### src/rtl/mux16_rr_sched_if.sv
// Handshake bundle between the round-robin scheduler and its requesters/consumer.
// The master modport is the scheduler side: it drives the mux select and grant status.
interface mux16_rr_sched_if;
    logic        en;
    logic [15:0] req;
    logic        ack;
    logic [3:0]  sel;
    logic        grant_valid;
    logic [15:0] grant_onehot;
    logic        timeout;
    logic        busy;

    modport master (
        input  en, req, ack,
        output sel, grant_valid, grant_onehot, timeout, busy
    );

    modport slave (
        output en, req, ack,
        input  sel, grant_valid, grant_onehot, timeout, busy
    );
endinterface

### src/rtl/mux16_rr_sched.sv
// Round-robin select generator for a 16:1 mux, with hold-until-ack/withdraw/timeout.
// Define MUX16_SCHED_FIXED_PRIO_EN to switch arbitration to fixed priority (index 0 highest).
module mux16_rr_sched #(
    parameter int TIMEOUT = 8
) (
    input  logic             clk,
    input  logic             rst,
    mux16_rr_sched_if.master bus
);

    typedef enum logic {
        ST_IDLE  = 1'b0,
        ST_GRANT = 1'b1
    } state_t;

    localparam bit         TO_EN   = (TIMEOUT != 0);
    localparam logic [7:0] TO_LAST = (TIMEOUT == 0) ? 8'd0 : 8'(TIMEOUT - 1);

    state_t      state_q, state_d;
    logic [3:0]  sel_q, sel_d;
    logic [3:0]  last_q, last_d;
    logic        gv_q, gv_d;
    logic [15:0] oh_q, oh_d;
    logic        to_q, to_d;
    logic [7:0]  cnt_q, cnt_d;

    logic        release_s;
    logic        expire_s;
    logic        grant_s;
    logic [3:0]  base_s;
    logic [4:0]  pick_s;

    // First set bit searching last+1 .. last (mod 16); {found, index}.
    // Scanning from the far end lets the nearest candidate overwrite the others.
    function automatic logic [4:0] arb_pick(input logic [15:0] r, input logic [3:0] last);
        logic [4:0] res;
        logic [3:0] idx;
        res = 5'd0;
        for (int i = 16; i >= 1; i--) begin
            idx = last + 4'(i);
            if (r[idx]) begin
                res = {1'b1, idx};
            end else begin
                res = res;
            end
        end
        return res;
    endfunction

    // State register and all registered outputs.
    always_ff @(posedge clk or posedge rst) begin
        if (rst) begin
            state_q <= ST_IDLE;
            sel_q   <= 4'd0;
            last_q  <= 4'd15;
            gv_q    <= 1'b0;
            oh_q    <= 16'd0;
            to_q    <= 1'b0;
            cnt_q   <= 8'd0;
        end else begin
            state_q <= state_d;
            sel_q   <= sel_d;
            last_q  <= last_d;
            gv_q    <= gv_d;
            oh_q    <= oh_d;
            to_q    <= to_d;
            cnt_q   <= cnt_d;
        end
    end

    // Next-state: release decision (ack > withdraw > expiry) and winner selection.
    always_comb begin
        release_s = 1'b0;
        expire_s  = 1'b0;
        base_s    = last_q;
        case (state_q)
            ST_IDLE: begin
                release_s = 1'b0;
            end
            ST_GRANT: begin
                if (bus.ack) begin
                    release_s = 1'b1;
                end else if (!bus.req[sel_q]) begin
                    release_s = 1'b1;
                end else if (TO_EN && (cnt_q == TO_LAST)) begin
                    release_s = 1'b1;
                    expire_s  = 1'b1;
                end else begin
                    release_s = 1'b0;
                end
                // The pointer update takes effect for the back-to-back search on this edge.
                base_s = release_s ? sel_q : last_q;
            end
            default: begin
                release_s = 1'b0;
            end
        endcase

`ifdef MUX16_SCHED_FIXED_PRIO_EN
        pick_s = arb_pick(bus.req, 4'd15);
`else
        pick_s = arb_pick(bus.req, base_s);
`endif

        grant_s = bus.en && pick_s[4] && ((state_q == ST_IDLE) || release_s);

        if (grant_s) begin
            state_d = ST_GRANT;
        end else if ((state_q == ST_GRANT) && !release_s) begin
            state_d = ST_GRANT;
        end else begin
            state_d = ST_IDLE;
        end
    end

    // Output/datapath values loaded on the next edge.
    always_comb begin
        sel_d  = sel_q;
        gv_d   = gv_q;
        oh_d   = oh_q;
        to_d   = expire_s;
        last_d = release_s ? sel_q : last_q;
        if (grant_s) begin
            sel_d = pick_s[3:0];
            gv_d  = 1'b1;
            oh_d  = 16'd1 << pick_s[3:0];
        end else if (state_d == ST_IDLE) begin
            gv_d = 1'b0;
            oh_d = 16'd0;
        end else begin
            gv_d = gv_q;
        end
        if ((state_q == ST_GRANT) && !release_s) begin
            cnt_d = cnt_q + 8'd1;
        end else begin
            cnt_d = 8'd0;
        end
    end

    assign bus.sel          = sel_q;
    assign bus.grant_valid  = gv_q;
    assign bus.grant_onehot = oh_q;
    assign bus.timeout      = to_q;
    assign bus.busy         = gv_q;

endmodule

### src/flat_wrapper.sv
// flat-port wrapper written by rule: the top's interface ports become plain ports
module mux16_rr_sched_flat 
#(
    parameter int TIMEOUT = 8
)
  (clk, rst, bus_en, bus_req, bus_ack, bus_sel, bus_grant_valid, bus_grant_onehot, bus_timeout, bus_busy);
  mux16_rr_sched_if bus_i ();
  input  logic clk;
  input  logic rst;
  input wire logic [$bits(bus_i.en)-1:0] bus_en;
  input wire logic [$bits(bus_i.req)-1:0] bus_req;
  input wire logic [$bits(bus_i.ack)-1:0] bus_ack;
  output wire logic [$bits(bus_i.sel)-1:0] bus_sel;
  output wire logic [$bits(bus_i.grant_valid)-1:0] bus_grant_valid;
  output wire logic [$bits(bus_i.grant_onehot)-1:0] bus_grant_onehot;
  output wire logic [$bits(bus_i.timeout)-1:0] bus_timeout;
  output wire logic [$bits(bus_i.busy)-1:0] bus_busy;
  assign bus_i.en = bus_en;
  assign bus_i.req = bus_req;
  assign bus_i.ack = bus_ack;
  assign bus_sel = bus_i.sel;
  assign bus_grant_valid = bus_i.grant_valid;
  assign bus_grant_onehot = bus_i.grant_onehot;
  assign bus_timeout = bus_i.timeout;
  assign bus_busy = bus_i.busy;
  mux16_rr_sched #(.TIMEOUT(TIMEOUT)) u_core (.clk(clk), .rst(rst), .bus(bus_i));
endmodule
### config.mk
export PLATFORM = ihp-sg13g2
export DESIGN_NAME = mux16_rr_sched_flat
export DESIGN_NICKNAME = d
export VERILOG_FILES = /design/src/rtl/mux16_rr_sched_if.sv /design/src/rtl/mux16_rr_sched.sv /design/src/flat_wrapper.sv
export SDC_FILE = /design/constraint.sdc
export NUM_CORES = 1
export LEC_CHECK = 0
export BUFFER_PORTS_ARGS = -buffer_cell sg13g2_buf_2
export CAP_MARGIN = 20
export CORE_MARGIN = 20
export CORE_UTILIZATION = 50
export CTS_BUF_LIST = sg13g2_buf_4
export CTS_CLUSTER_SIZE = 7
export DETAILED_ROUTE_END_ITERATION = 6
export PLACE_DENSITY = 0.67
export RECOVER_POWER = 25
export SYNTH_ARGS = -nofsm -noshare
export SYNTH_HDL_FRONTEND = slang
export SYNTH_SLANG_ARGS = --single-unit
### constraint.sdc
create_clock -name clk -period 3.7 [get_ports clk]
set_clock_uncertainty 0.15 [all_clocks]
set_input_delay 0.37 -clock clk [delete_from_list [all_inputs] [get_ports clk]]
set_output_delay 0.37 -clock clk [all_outputs]
set_load 0.02 [all_outputs]
-- Word level (Yosys, flattened, before mapping)
Cells that the tools add are included.
- register bits after elaboration: 35
- bits of input ports: 20
- output and inout bits: 23
- add/sub/neg operators: 16
- magnitude comparators: 17
- equality and inequality tests: 2
- shift-type cells: 1
- multiplexer cells: 67
- bitwise operators: 1
- reduce and logical (&&, ||, !) cells: 5
- operators by type and width (operator ; number):
    $lt A4 B5 Y1 const B ; 17
    $mux W5 ; 16
    $bmux W1 S4 ; 17
    $add A4 B4 Y4 const B ; 8
    $mux W16 ; 2
    $mux W1 ; 28
    $add A4 B3 Y4 const B ; 4
    $shl A1 B4 Y16 const A ; 1
    $add A4 B2 Y4 const B ; 2
    $add A8 B1 Y8 const B ; 1
    $eq A8 B3 Y1 const B ; 1
    $mux W4 ; 2
    $mux W8 ; 1
    $add A4 B1 Y4 const B ; 1
    $logic_and A1 B1 Y1 ; 3
    $ne A2 B2 Y1 const B ; 1
    $pmux W1 S2 ; 1
    $logic_not A1 Y1 ; 1
    $logic_or A1 B1 Y1 ; 1
    $not A1 Y1 ; 1

-- Logic depth before layout (Yosys ltp)
Gate-level depths: netlist of the first run.
- depth after elaboration: 30
- mapped depth: 22
- mapped depth without buffers: 15

-- Worst setup path after synthesis of the first run
OpenSTA, ideal clock, no wires.
- kind: input to register
- start: in bus_req[7]
- end: reg u_core.oh_q[3] (netlist: u_core.bus.grant_onehot[3])
- data arrival time: 2955 ps
- required time: 3422 ps
- path slack: 467 ps
- cell stages on the path: 20
- path buffers: 6
- path through: buf_4 -> mux4_1 -> a22oi_1 -> a221oi_1 -> buf_4 -> mux2_2 -> buf_8 -> inv_8 -> buf_4 -> buf_2 -> nor2_1 -> and2_1 -> nor4_1 -> mux2_1 -> a221oi_1 -> and4_1 -> a221oi_1 -> buf_2 -> nand2b_2 -> o21ai_1
- longest elaborated chain between the ends: 29
- ends and longest elaborated chain (what ; RTL line ; source):
    from (decl) ; flat_wrapper.sv:11 ; input wire logic [$bits(bus_i.req)-1:0] bus_req;
    $bmux W1 S4 ; mux16_rr_sched.sv:83 ; end else if (!bus.req[sel_q]) begin
    $mux W1 (not written as such) ; mux16_rr_sched.sv:83 ;
    $mux W1 ; mux16_rr_sched.sv:83 ;
    $mux W1 ; mux16_rr_sched.sv:81 ; if (bus.ack) begin
    $mux W1 ; mux16_rr_sched.sv:76 ; case (state_q)
    $mux W4 ; mux16_rr_sched.sv:92 ; base_s = release_s ? sel_q : last_q;
    $mux W4 ; mux16_rr_sched.sv:76 ;
    $add A4 B4 Y4 / $bmux W1 S4 (equally long branches) ; mux16_rr_sched.sv:40, mux16_rr_sched.sv:41 ;
    $bmux W1 S4 / $mux W1 (equally long branches) ; mux16_rr_sched.sv:41 ; if (r[idx]) begin
    $mux W1 (not written as such) / $mux W5 (equally long branches) ; mux16_rr_sched.sv:41 ;
    $mux W5 (15 in a row) ; mux16_rr_sched.sv:41 ;
    $logic_and A1 B1 Y1 (2 in a row) ; mux16_rr_sched.sv:105 ; grant_s = bus.en && pick_s[4] && ((state_q == ST_IDLE) || release_s);
    $mux W1 ; mux16_rr_sched.sv:107 ; if (grant_s) begin
    $ne A2 B2 Y1 (no line) ; -- ;
    to (signal assigned) ; mux16_rr_sched.sv:65 ; oh_q <= oh_d;
    to (decl) ; mux16_rr_sched.sv:23 ; logic [15:0] oh_q, oh_d;
Several ways; a longest one is shown, not always the timed one. The select of a mux whose other input is x is not followed.
A chain may end at the register's enable or synchronous reset.

-- Worst setup path after layout of the first run
- start: reg u_core.sel_q[3] (netlist: u_core.bus.sel[3])
- end: reg u_core.oh_q[1] (netlist: u_core.bus.grant_onehot[1])
- longest elaborated chain between the ends: 29
- ends and longest elaborated chain (what ; RTL line ; source):
    from (decl) ; mux16_rr_sched.sv:20 ; logic [3:0] sel_q, sel_d;
    from (signal assigned) ; mux16_rr_sched.sv:62 ; sel_q <= sel_d;
    $bmux W1 S4 ; mux16_rr_sched.sv:83 ;
    $mux W1 (not written as such) ; mux16_rr_sched.sv:83 ;
    $mux W1 ; mux16_rr_sched.sv:83 ;
    $mux W1 ; mux16_rr_sched.sv:81 ;
    $mux W1 ; mux16_rr_sched.sv:76 ;
    $mux W4 ; mux16_rr_sched.sv:92 ;
    $mux W4 ; mux16_rr_sched.sv:76 ;
    $add A4 B4 Y4 / $bmux W1 S4 (equally long branches) ; mux16_rr_sched.sv:40, mux16_rr_sched.sv:41 ;
    $bmux W1 S4 / $mux W1 (equally long branches) ; mux16_rr_sched.sv:41 ;
    $mux W1 (not written as such) / $mux W5 (equally long branches) ; mux16_rr_sched.sv:41 ;
    $mux W5 (15 in a row) ; mux16_rr_sched.sv:41 ;
    $logic_and A1 B1 Y1 (2 in a row) ; mux16_rr_sched.sv:105 ;
    $mux W1 ; mux16_rr_sched.sv:107 ;
    $ne A2 B2 Y1 (no line) ; -- ;
Several ways; a longest one is shown, not always the timed one. The select of a mux whose other input is x is not followed.

==> impl_metrics.json, run 1 <==
{
  "die_h_um": 180,
  "endpoint_kind": "register",
  "clk_pin_slew_ns": 0.04,
  "startpoint_type": "register",
  "grt_use_total_pct": 9.93,
  "cap_viol_max_count": 0,
  "finalSetupViolCount": 0,
  "setup_tns_ns": 0,
  "finalHoldViolations": 0,
  "netlist_area_sq_mm": 0.00980,
  "synth_area_leaders": "dfrbpq_1 17%, mux2_1 13%, mux4_1 11%",
  "synth_top_area_share_pct": 17.5,
  "yosysMostFrequentCell": "mux2_1",
  "layout.area.seq_sq_mm": 0.00172,
  "core_area_sq_mm": 0.0190,
  "syn_inst": 716,
  "min_delay_path_depth": 2,
  "wl_per_cell_um": 30.4,
  "via_per_inst": 7.38,
  "die_width_um": 180,
  "grt_pass1_wl_um": 37300,
  "numCtsBuffers": 9,
  "clock_latency_ns": 0.22,
  "relSlewSlack_pct": 84.9,
  "drive_gt1_share_pct": 10.5,
  "cp_max_fo": 8,
  "cts_tree": "done",
  "worstMarginPinSlew_ns": 0.378,
  "n_tap_cell": 0,
  "grt_overflow": 0,
  "syn_avg_cell_area_sq_um": 13.7,
  "row_count": 36,
  "nNetsFinal": 817,
  "period_share_pct": 94.6,
  "min_period_ns": 3.50,
  "drv_fanout": 0,
  "detail-route-antenna-nets": 0,
  "syn_nets": 736,
  "htreeDepth": 3,
  "clock-sinks": 35,
  "worstHoldPathType": "reg -> reg",
  "globalplace.congestion": 0.543,
  "worst-setup-path-type": "reg -> reg",
  "rr_worst_depth": 18,
  "num_antenna_cells": 0,
  "rsz0062_at_grt": "false",
  "io_pins": 43,
  "totalWireLength_um": 24400,
  "synth_top_area_cell": "dfrbpq_1",
  "place_hpwl_um": 19900,
  "yosys-top-cells-count": "71 x mux2_1, 47 x nand3_1, 46 x nor2_1",
  "multiInputGateArea_sq_mm": 0.00689,
  "vias": 5904,
  "grt_pass1_vias": 5658,
  "fmax_ghz": 0.286,
  "dp_cells": 776,
  "cp.required_ns": 3.64,
  "dr.pass1.iters": 4,
  "grt_max_degree": 9,
  "root_buffer": "buf_4",
  "run_status": "finished, final reports clean",
  "synthDistinctLibCells": 40,
  "synth-warning-count": 1,
  "drt-initial-drc-count": 492,
  "ys_seq_elements": 35,
  "yosysSeqAreaShare_pct": 17.5,
  "fillers": 1109,
  "drc_errors": 0,
  "portBuffers": 42,
  "dieArea_sq_mm": 0.0324,
  "syn2layout_area_growth_pct": 5.24,
  "ys.flop_type": "dfrbpq_1",
  "antenna_found_initial": 0,
  "arrival_ns": 3.44,
  "finalNonFillerCells": 800,
  "maxSlewViolCount": 0,
  "start_util_pct": 51.6,
  "clk_path_buf_depth": 2
}
==> cell type report <==
type	instances	area share, %
multi-input cells	552	66.8
flip-flops and latches	35	16.7
repair buffers	163	12.9
inverters	36	2.09
clock buffers	9	1.27
clock inverters	5	0.264
==> critical path, cell delays in order, from the launching register on <==
cell and delay [ns]:
dfrbpq_2 0.24, mux4_1 0.22, a22oi_1 0.09, a221oi_1 0.26, mux2_2 0.21, buf_1 0.26
buf_1 0.21, buf_1 0.20, buf_1 0.20, buf_1 0.20, nor2_1 0.10, nand2b_1 0.11
a22oi_1 0.09, nand4_1 0.13, a221oi_1 0.20, a21o_2 0.21, buf_1 0.11, nand2_1 0.08
o21ai_1 0.10
==> worst paths after layout <==
path | endpoint | startpoint | slack [ns]
max | u_core.bus.grant_onehot[1] | u_core.bus.sel[3] | 0.20
min | u_core.bus.grant_onehot[15] | u_core.bus.grant_onehot[15] | 0.14
max reg2reg | u_core.bus.grant_onehot[1] | u_core.bus.sel[3] | 0.20
min reg2reg | u_core.bus.grant_onehot[15] | u_core.bus.grant_onehot[15] | 0.14
max in group asynchronous | u_core.bus.grant_onehot[12] | rst | 2.67
min in group asynchronous | u_core.cnt_q[4] | rst | 0.24
==> metal layers <==
metal   wire [um]  track usage (%)
Metal2      11800             24.7
Metal3      10900             15.8
Metal4       1650            0.226
Metal5         56                0
==> registers in the layout, indices dropped and copies added, names as in the netlist <==
| signal | flops |
|---|---|
| u_core.bus.busy | 1 |
| u_core.bus.grant_onehot | 16 |
| u_core.bus.sel | 4 |
| u_core.bus.timeout | 1 |
| u_core.cnt_q | 8 |
| u_core.last_q | 4 |
| u_core.state_q | 1 |
==> through the flow <==
| stage | hold WS, ns | instance area [sq um] | utilization, % | setup slack, ns |
|---|---|---|---|---|
| after floorplan | 0.117 | 9800 | - | 0.467 |
| after global placement | 0.126 | 10100 | 52.9 | -0.0532 |
| after detailed placement | 0.128 | 10100 | 52.9 | -0.165 |
| after CTS | 0.139 | 10200 | 53.8 | 0.0839 |
| after global routing | 0.156 | 10300 | 54.3 | 0.0217 |
| final | 0.138 | 10300 | 54.3 | 0.201 |
==> logic make-up (layout without fill, tap and decap cells) <==
group	after synthesis	in the layout	share of synthesized area (%)
flip-flops	35	35	17.5
multiplexers	101	101	24.6
XOR/XNOR	14	14	2.07
AND/OR/NAND/NOR	311	311	29.5
AO/OA/AOI/OAI	126	126	14.0
buffers and inverters	129	213	12.4
==> layout by cell type (no fill, tap or decap), drive strengths merged, types with 32 or more instances in the layout <==
cell    netlist  final
nor2         49     49
inv          36     41
mux2         72     72
nor3         40     40
and2         32     32
o21ai        41     41
dfrbpq       35     35
nand3        47     47
nand2        47     47
buf          93    172
==> timing repair <==
item,4_1_cts,5_1_grt
pin swaps,0,7
hold buffers,0,0
setup buffers,0,10
setup endpoints to repair,12,20
resized for setup,1,4
Power of run 1 is not shown: default switching activity piles up to over one toggle a cycle in this logic, so the estimate is an artifact.
==> run 2: changes to the inputs <==
--- a/config.mk
+++ b/config.mk
@@ -14,6 +14,7 @@
 export DETAILED_ROUTE_END_ITERATION = 6
 export PLACE_DENSITY = 0.67
 export RECOVER_POWER = 25
+export REMOVE_ABC_BUFFERS = 1
 export SYNTH_ARGS = -nofsm -noshare
 export SYNTH_HDL_FRONTEND = slang
 export SYNTH_SLANG_ARGS = --single-unit
==> impl_metrics.json, run 2 (synthesis gave the netlist of run 1 again) <==
{
  "clk_pin_slew_ns": 0.04,
  "worst_slack_ns": 0.169,
  "grt_use_total_pct": 10.1,
  "numCtsBuffers": 9,
  "largest_reg_flops": 16,
  "finalSetupViolCount": 0,
  "dr.pass1.iters": 5,
  "cp.required_ns": 3.66,
  "syn2layout_area_growth_pct": 5.74,
  "via_per_inst": 7.26,
  "endpoint_kind": "register",
  "n_tap_cell": 0,
  "clock-sinks": 35,
  "globalplace.congestion": 0.544,
  "totalWireLength_um": 24100,
  "worst-setup-path-type": "reg -> reg",
  "die_h_um": 180,
  "clk_path_buf_depth": 2,
  "cts_tree": "done",
  "place_hpwl_um": 20100,
  "start_util_pct": 51.6,
  "finalHoldViolations": 0,
  "clock_latency_ns": 0.23,
  "relSlewSlack_pct": 85.8,
  "grt_max_degree": 9,
  "period_share_pct": 95.4,
  "drc_errors": 0,
  "drt-initial-drc-count": 355,
  "io_pins": 43,
  "wl_metal3_um": 10700,
  "cp_max_fo": 8,
  "htreeDepth": 3,
  "core_area_sq_mm": 0.0190,
  "worstMarginPinSlew_ns": 0.357,
  "root_buffer": "buf_4",
  "min_period_ns": 3.53,
  "maxSlewViolCount": 0,
  "final_cell_mix": "101 x buf_1, 71 x mux2_1, 58 x buf_2",
  "fmax_ghz": 0.283,
  "rsz0062_at_grt": "false",
  "startpoint_type": "register",
  "arrival_ns": 3.49,
  "run_status": "finished, final reports clean",
  "setup_tns_ns": 0,
  "grt_pass1_vias": 5710,
  "cap_viol_max_count": 0,
  "wl_metal4_um": 1310,
  "portBuffers": 42,
  "grt_pass1_wl_um": 38000,
  "fin_util_pct": 54.5,
  "drive_gt1_share_pct": 11.7,
  "num_antenna_cells": 0,
  "detail-route-antenna-nets": 0,
  "vias": 5828,
  "preCtsSetupSlack_ns": -0.161,
  "metal2_length_um": 12100,
  "grt_overflow": 0,
  "final_common_cell": "buf_1",
  "die_width_um": 180,
  "worstHoldPathType": "reg -> reg",
  "wl_per_cell_um": 30.1,
  "nNetsFinal": 820,
  "drv_fanout": 0,
  "row_count": 36,
  "antenna_found_initial": 0,
  "dieArea_sq_mm": 0.0324
}
[run 2: changes by cell type in the layout (fill, tap and decap cells not counted)]
| cell | change |
|---|---|
| buf_2 | +6 |
| a21o_2 | -1 |
| a21o_1 | +1 |
| buf_4 | +4 |
| a21oi_1 | -1 |
| a21oi_2 | +1 |
| buf_1 | -6 |
| and3_2 | +1 |
| and3_1 | -1 |
| buf_8 | -1 |
[run 2: final timing paths]
check / end / slack [ns] / startpoint / depth (start not counted)
setup / recovery: u_core.bus.grant_onehot[0] / 0.17 / u_core.bus.sel[3] / 17
hold / removal: u_core.bus.grant_onehot[13] / 0.14 / u_core.bus.grant_onehot[13] / 2
setup reg to reg: u_core.bus.grant_onehot[0] / 0.17 / u_core.bus.sel[3] / 17
hold reg to reg: u_core.bus.grant_onehot[13] / 0.14 / u_core.bus.grant_onehot[13] / 2
max in group asynchronous: u_core.bus.sel[1] / 2.35 / rst / 5
min in group asynchronous: u_core.bus.grant_onehot[8] / 0.30 / rst / 2
[run 2: stage by stage]
stage          instances  hold WS, ns  cell area, sq um
3_5_place_dp         778        0.128             10100
3_3_place_gp         778        0.125             10100
2_1_floorplan        623        0.117              8810
4_1_cts              794        0.139             10300
5_1_grt              803        0.160             10400
6_report             803        0.135             10400
[run 2: per-layer routing]
metal   vias to the layer above  track usage [%]  part of all wire [%]
Metal2                     2794             25.2                    50
Metal3                      227             15.7                    44
Metal5                        -                0                     0
Metal4                        0            0.410                   5.4
Metal1                     2807                -                     -
[run 2: critical path, stage by stage, from the launching register on]
cell	delay, ns
dfrbpq_2	0.24
mux4_1	0.22
a22oi_1	0.10
a221oi_1	0.22
buf_2	0.14
mux2_2	0.24
inv_8	0.05
buf_1	0.23
mux4_1	0.38
mux2_1	0.21
mux2_1	0.21
nor4_1	0.22
nand4_1	0.17
a221oi_1	0.13
a21o_1	0.16
buf_4	0.12
and2_1	0.10
a21o_1	0.11
[run 2: what timing repair did]
| action | 4_1_cts | 5_1_grt |
|---|---|---|
| pin swaps | 1 | 6 |
| gates resized for setup | 1 | 7 |
| setup endpoints to repair | 17 | 22 |
| setup buffers | 2 | 9 |
| hold buffers | 0 | 0 |
[run 2: final cells by class]
class | count | area [sq um]
flip-flops and latches | 35 | 1720
clock inverters | 5 | 27.2
clock buffers | 9 | 131
multi-input cells | 552 | 6890
inverters | 36 | 216
repair buffers | 166 | 1380
fillers | 1125 | 8650
Power of run 2 is left out for the same reason.
==> run 3: changes to the inputs <==
--- a/config.mk
+++ b/config.mk
@@ -7,6 +7,7 @@
 export LEC_CHECK = 0
 export BUFFER_PORTS_ARGS = -buffer_cell sg13g2_buf_2
 export CAP_MARGIN = 20
+export CORE_ASPECT_RATIO = 0.8
 export CORE_MARGIN = 20
 export CORE_UTILIZATION = 50
 export CTS_BUF_LIST = sg13g2_buf_4
==> impl_metrics.json, run 3 (synthesis gave the netlist of run 1 again) <==
{
  "grt_max_degree": 9,
  "max_stage_delay_ns": 0.33,
  "worstMarginPinSlew_ns": 0.336,
  "cap_viol_max_count": 0,
  "final_cell_mix": "118 x buf_1, 68 x mux2_1, 54 x buf_2",
  "row_count": 32,
  "cp.required_ns": 3.66,
  "clk_pin_slew_ns": 0.04,
  "clock_latency_ns": 0.22,
  "numCtsBuffers": 9,
  "metal3_usage_pct": 17.4,
  "wl_per_cell_um": 31.0,
  "cts_tree": "done",
  "nNetsFinal": 838,
  "gr-usage-metal4_pct": 0.0849,
  "root_buffer": "buf_4",
  "crit_chain": "buf_2 > mux2_1 > mux4_1 > a21o_1 > mux2_2 > inv_8 > buf_2 > buf_2 > mux4_1 > mux2_1 > mux2_2 > nand2b_1 > nor4_1 > o21ai_1 > a221oi_1 > buf_2 > buf_2 > nor2b_2 > a21o_1",
  "drive_gt1_share_pct": 12.3,
  "globalplace.congestion": 0.541,
  "antenna_found_initial": 0,
  "via_per_inst": 7.35,
  "final_common_cell": "buf_1",
  "core_area_sq_mm": 0.0189,
  "wl_metal3_um": 12100,
  "wl_metal4_um": 1400,
  "grt_pass1_wl_um": 39200,
  "detail-route-antenna-nets": 0,
  "drv_fanout": 0,
  "finalNonFillerCells": 821,
  "stdcell_area_sq_mm": 0.0106,
  "vias": 6037,
  "htreeDepth": 3,
  "path_delay_family": "multiplexers",
  "dp_cells": 789,
  "largest_reg_flops": 16,
  "worstHoldPathType": "reg -> reg",
  "num_antenna_cells": 0,
  "placed_cell_area_sq_mm": 0.0102,
  "dr.pass1.iters": 5,
  "totalWireLength_um": 25500,
  "path_buf_inv": 6,
  "die_width_um": 197,
  "io_pins": 43,
  "arrival_ns": 3.49,
  "grt_use_total_pct": 10.3,
  "grtUsagemetal2_pct": 24.3,
  "fmax_ghz": 0.283,
  "cp_max_fo": 8,
  "min_period_ns": 3.53,
  "portBuffers": 42,
  "grt_overflow": 0,
  "critPathMostFrequentCell": "buf_2",
  "startpoint_type": "register",
  "n_tap_cell": 0,
  "clk_path_buf_depth": 2,
  "syn2layout_area_growth_pct": 7.83,
  "drc_errors": 0,
  "drt-initial-drc-count": 543,
  "dieArea_sq_mm": 0.0325,
  "worst-setup-path-type": "reg -> reg",
  "relSlewSlack_pct": 86.6,
  "postCtsHoldBufs": 0,
  "run_status": "finished, final reports clean",
  "grt_pass1_vias": 5846,
  "clock-sinks": 35,
  "critical-path-slowest-cell": "mux4_1",
  "grt.busiest_layer": "Metal2",
  "maxSlewViolCount": 0,
  "endpoint_kind": "register",
  "place_hpwl_um": 20800,
  "die_h_um": 165,
  "period_share_pct": 95.4,
  "metal2_length_um": 11800,
  "finalHoldViolations": 0,
  "start_util_pct": 51.9,
  "finalSetupViolCount": 0
}
==> run 3: final timing paths <==
path / start / endpoint / slack (ns) / cells after the start
max in group asynchronous: rst / u_core.bus.grant_onehot[5] / 2.38 / 5
min: u_core.bus.grant_onehot[13] / u_core.bus.grant_onehot[13] / 0.14 / 2
min reg2reg: u_core.bus.grant_onehot[13] / u_core.bus.grant_onehot[13] / 0.14 / 2
max: u_core.bus.sel[2] / u_core.bus.grant_onehot[12] / 0.17 / 19
min in group asynchronous: rst / u_core.cnt_q[4] / 0.29 / 2
max reg2reg: u_core.bus.sel[2] / u_core.bus.grant_onehot[12] / 0.17 / 19
==> run 3: worst register-to-register path: stages (launching register included) <==
cell and delay (ns):
dfrbpq_1 0.19, buf_2 0.15, mux2_1 0.20, mux4_1 0.28, a21o_1 0.15, mux2_2 0.18, inv_8 0.05, buf_2 0.14
buf_2 0.14, mux4_1 0.33, mux2_1 0.22, mux2_2 0.21, nand2b_1 0.12, nor4_1 0.21, o21ai_1 0.10, a221oi_1 0.19
buf_2 0.15, buf_2 0.10, nor2b_2 0.06, a21o_1 0.12
==> run 3: cell type report <==
type	count	area, sq um
Fill cell	1093	8300
Clock inverter	5	27.2
Timing Repair Buffer	184	1560
Clock buffer	9	131
Inverter	36	218
Sequential cell	35	1720
Multi-Input combinational cell	552	6920
==> run 3: timing repair <==
item	in CTS	in global routing
setup endpoints to repair	3	21
setup buffers	0	18
pin swaps	0	9
resized for setup	1	22
hold endpoints to repair	0	0
==> run 3: per-layer routing <==
layer | vias up | share of wire, %
Metal1 | 2845 | -
Metal2 | 2873 | 46
Metal3 | 309 | 47
Metal4 | 10 | 5.5
Metal5 | - | 0.84
==> run 3: per-stage QoR <==
stage	util [%]	worst slack [ns]	hold WS, ns	setup TNS, ns
after CTS	54.8	0.0719	0.140	0
after detailed placement	53.9	-0.0810	0.129	-0.918
after floorplan	-	-1.63	0.117	-34.01
after global placement	53.9	0.0758	0.125	0
after global routing	56.0	-0.0579	0.156	-0.157
final	56.0	0.171	0.137	0
Power of run 3 is left out for the same reason.
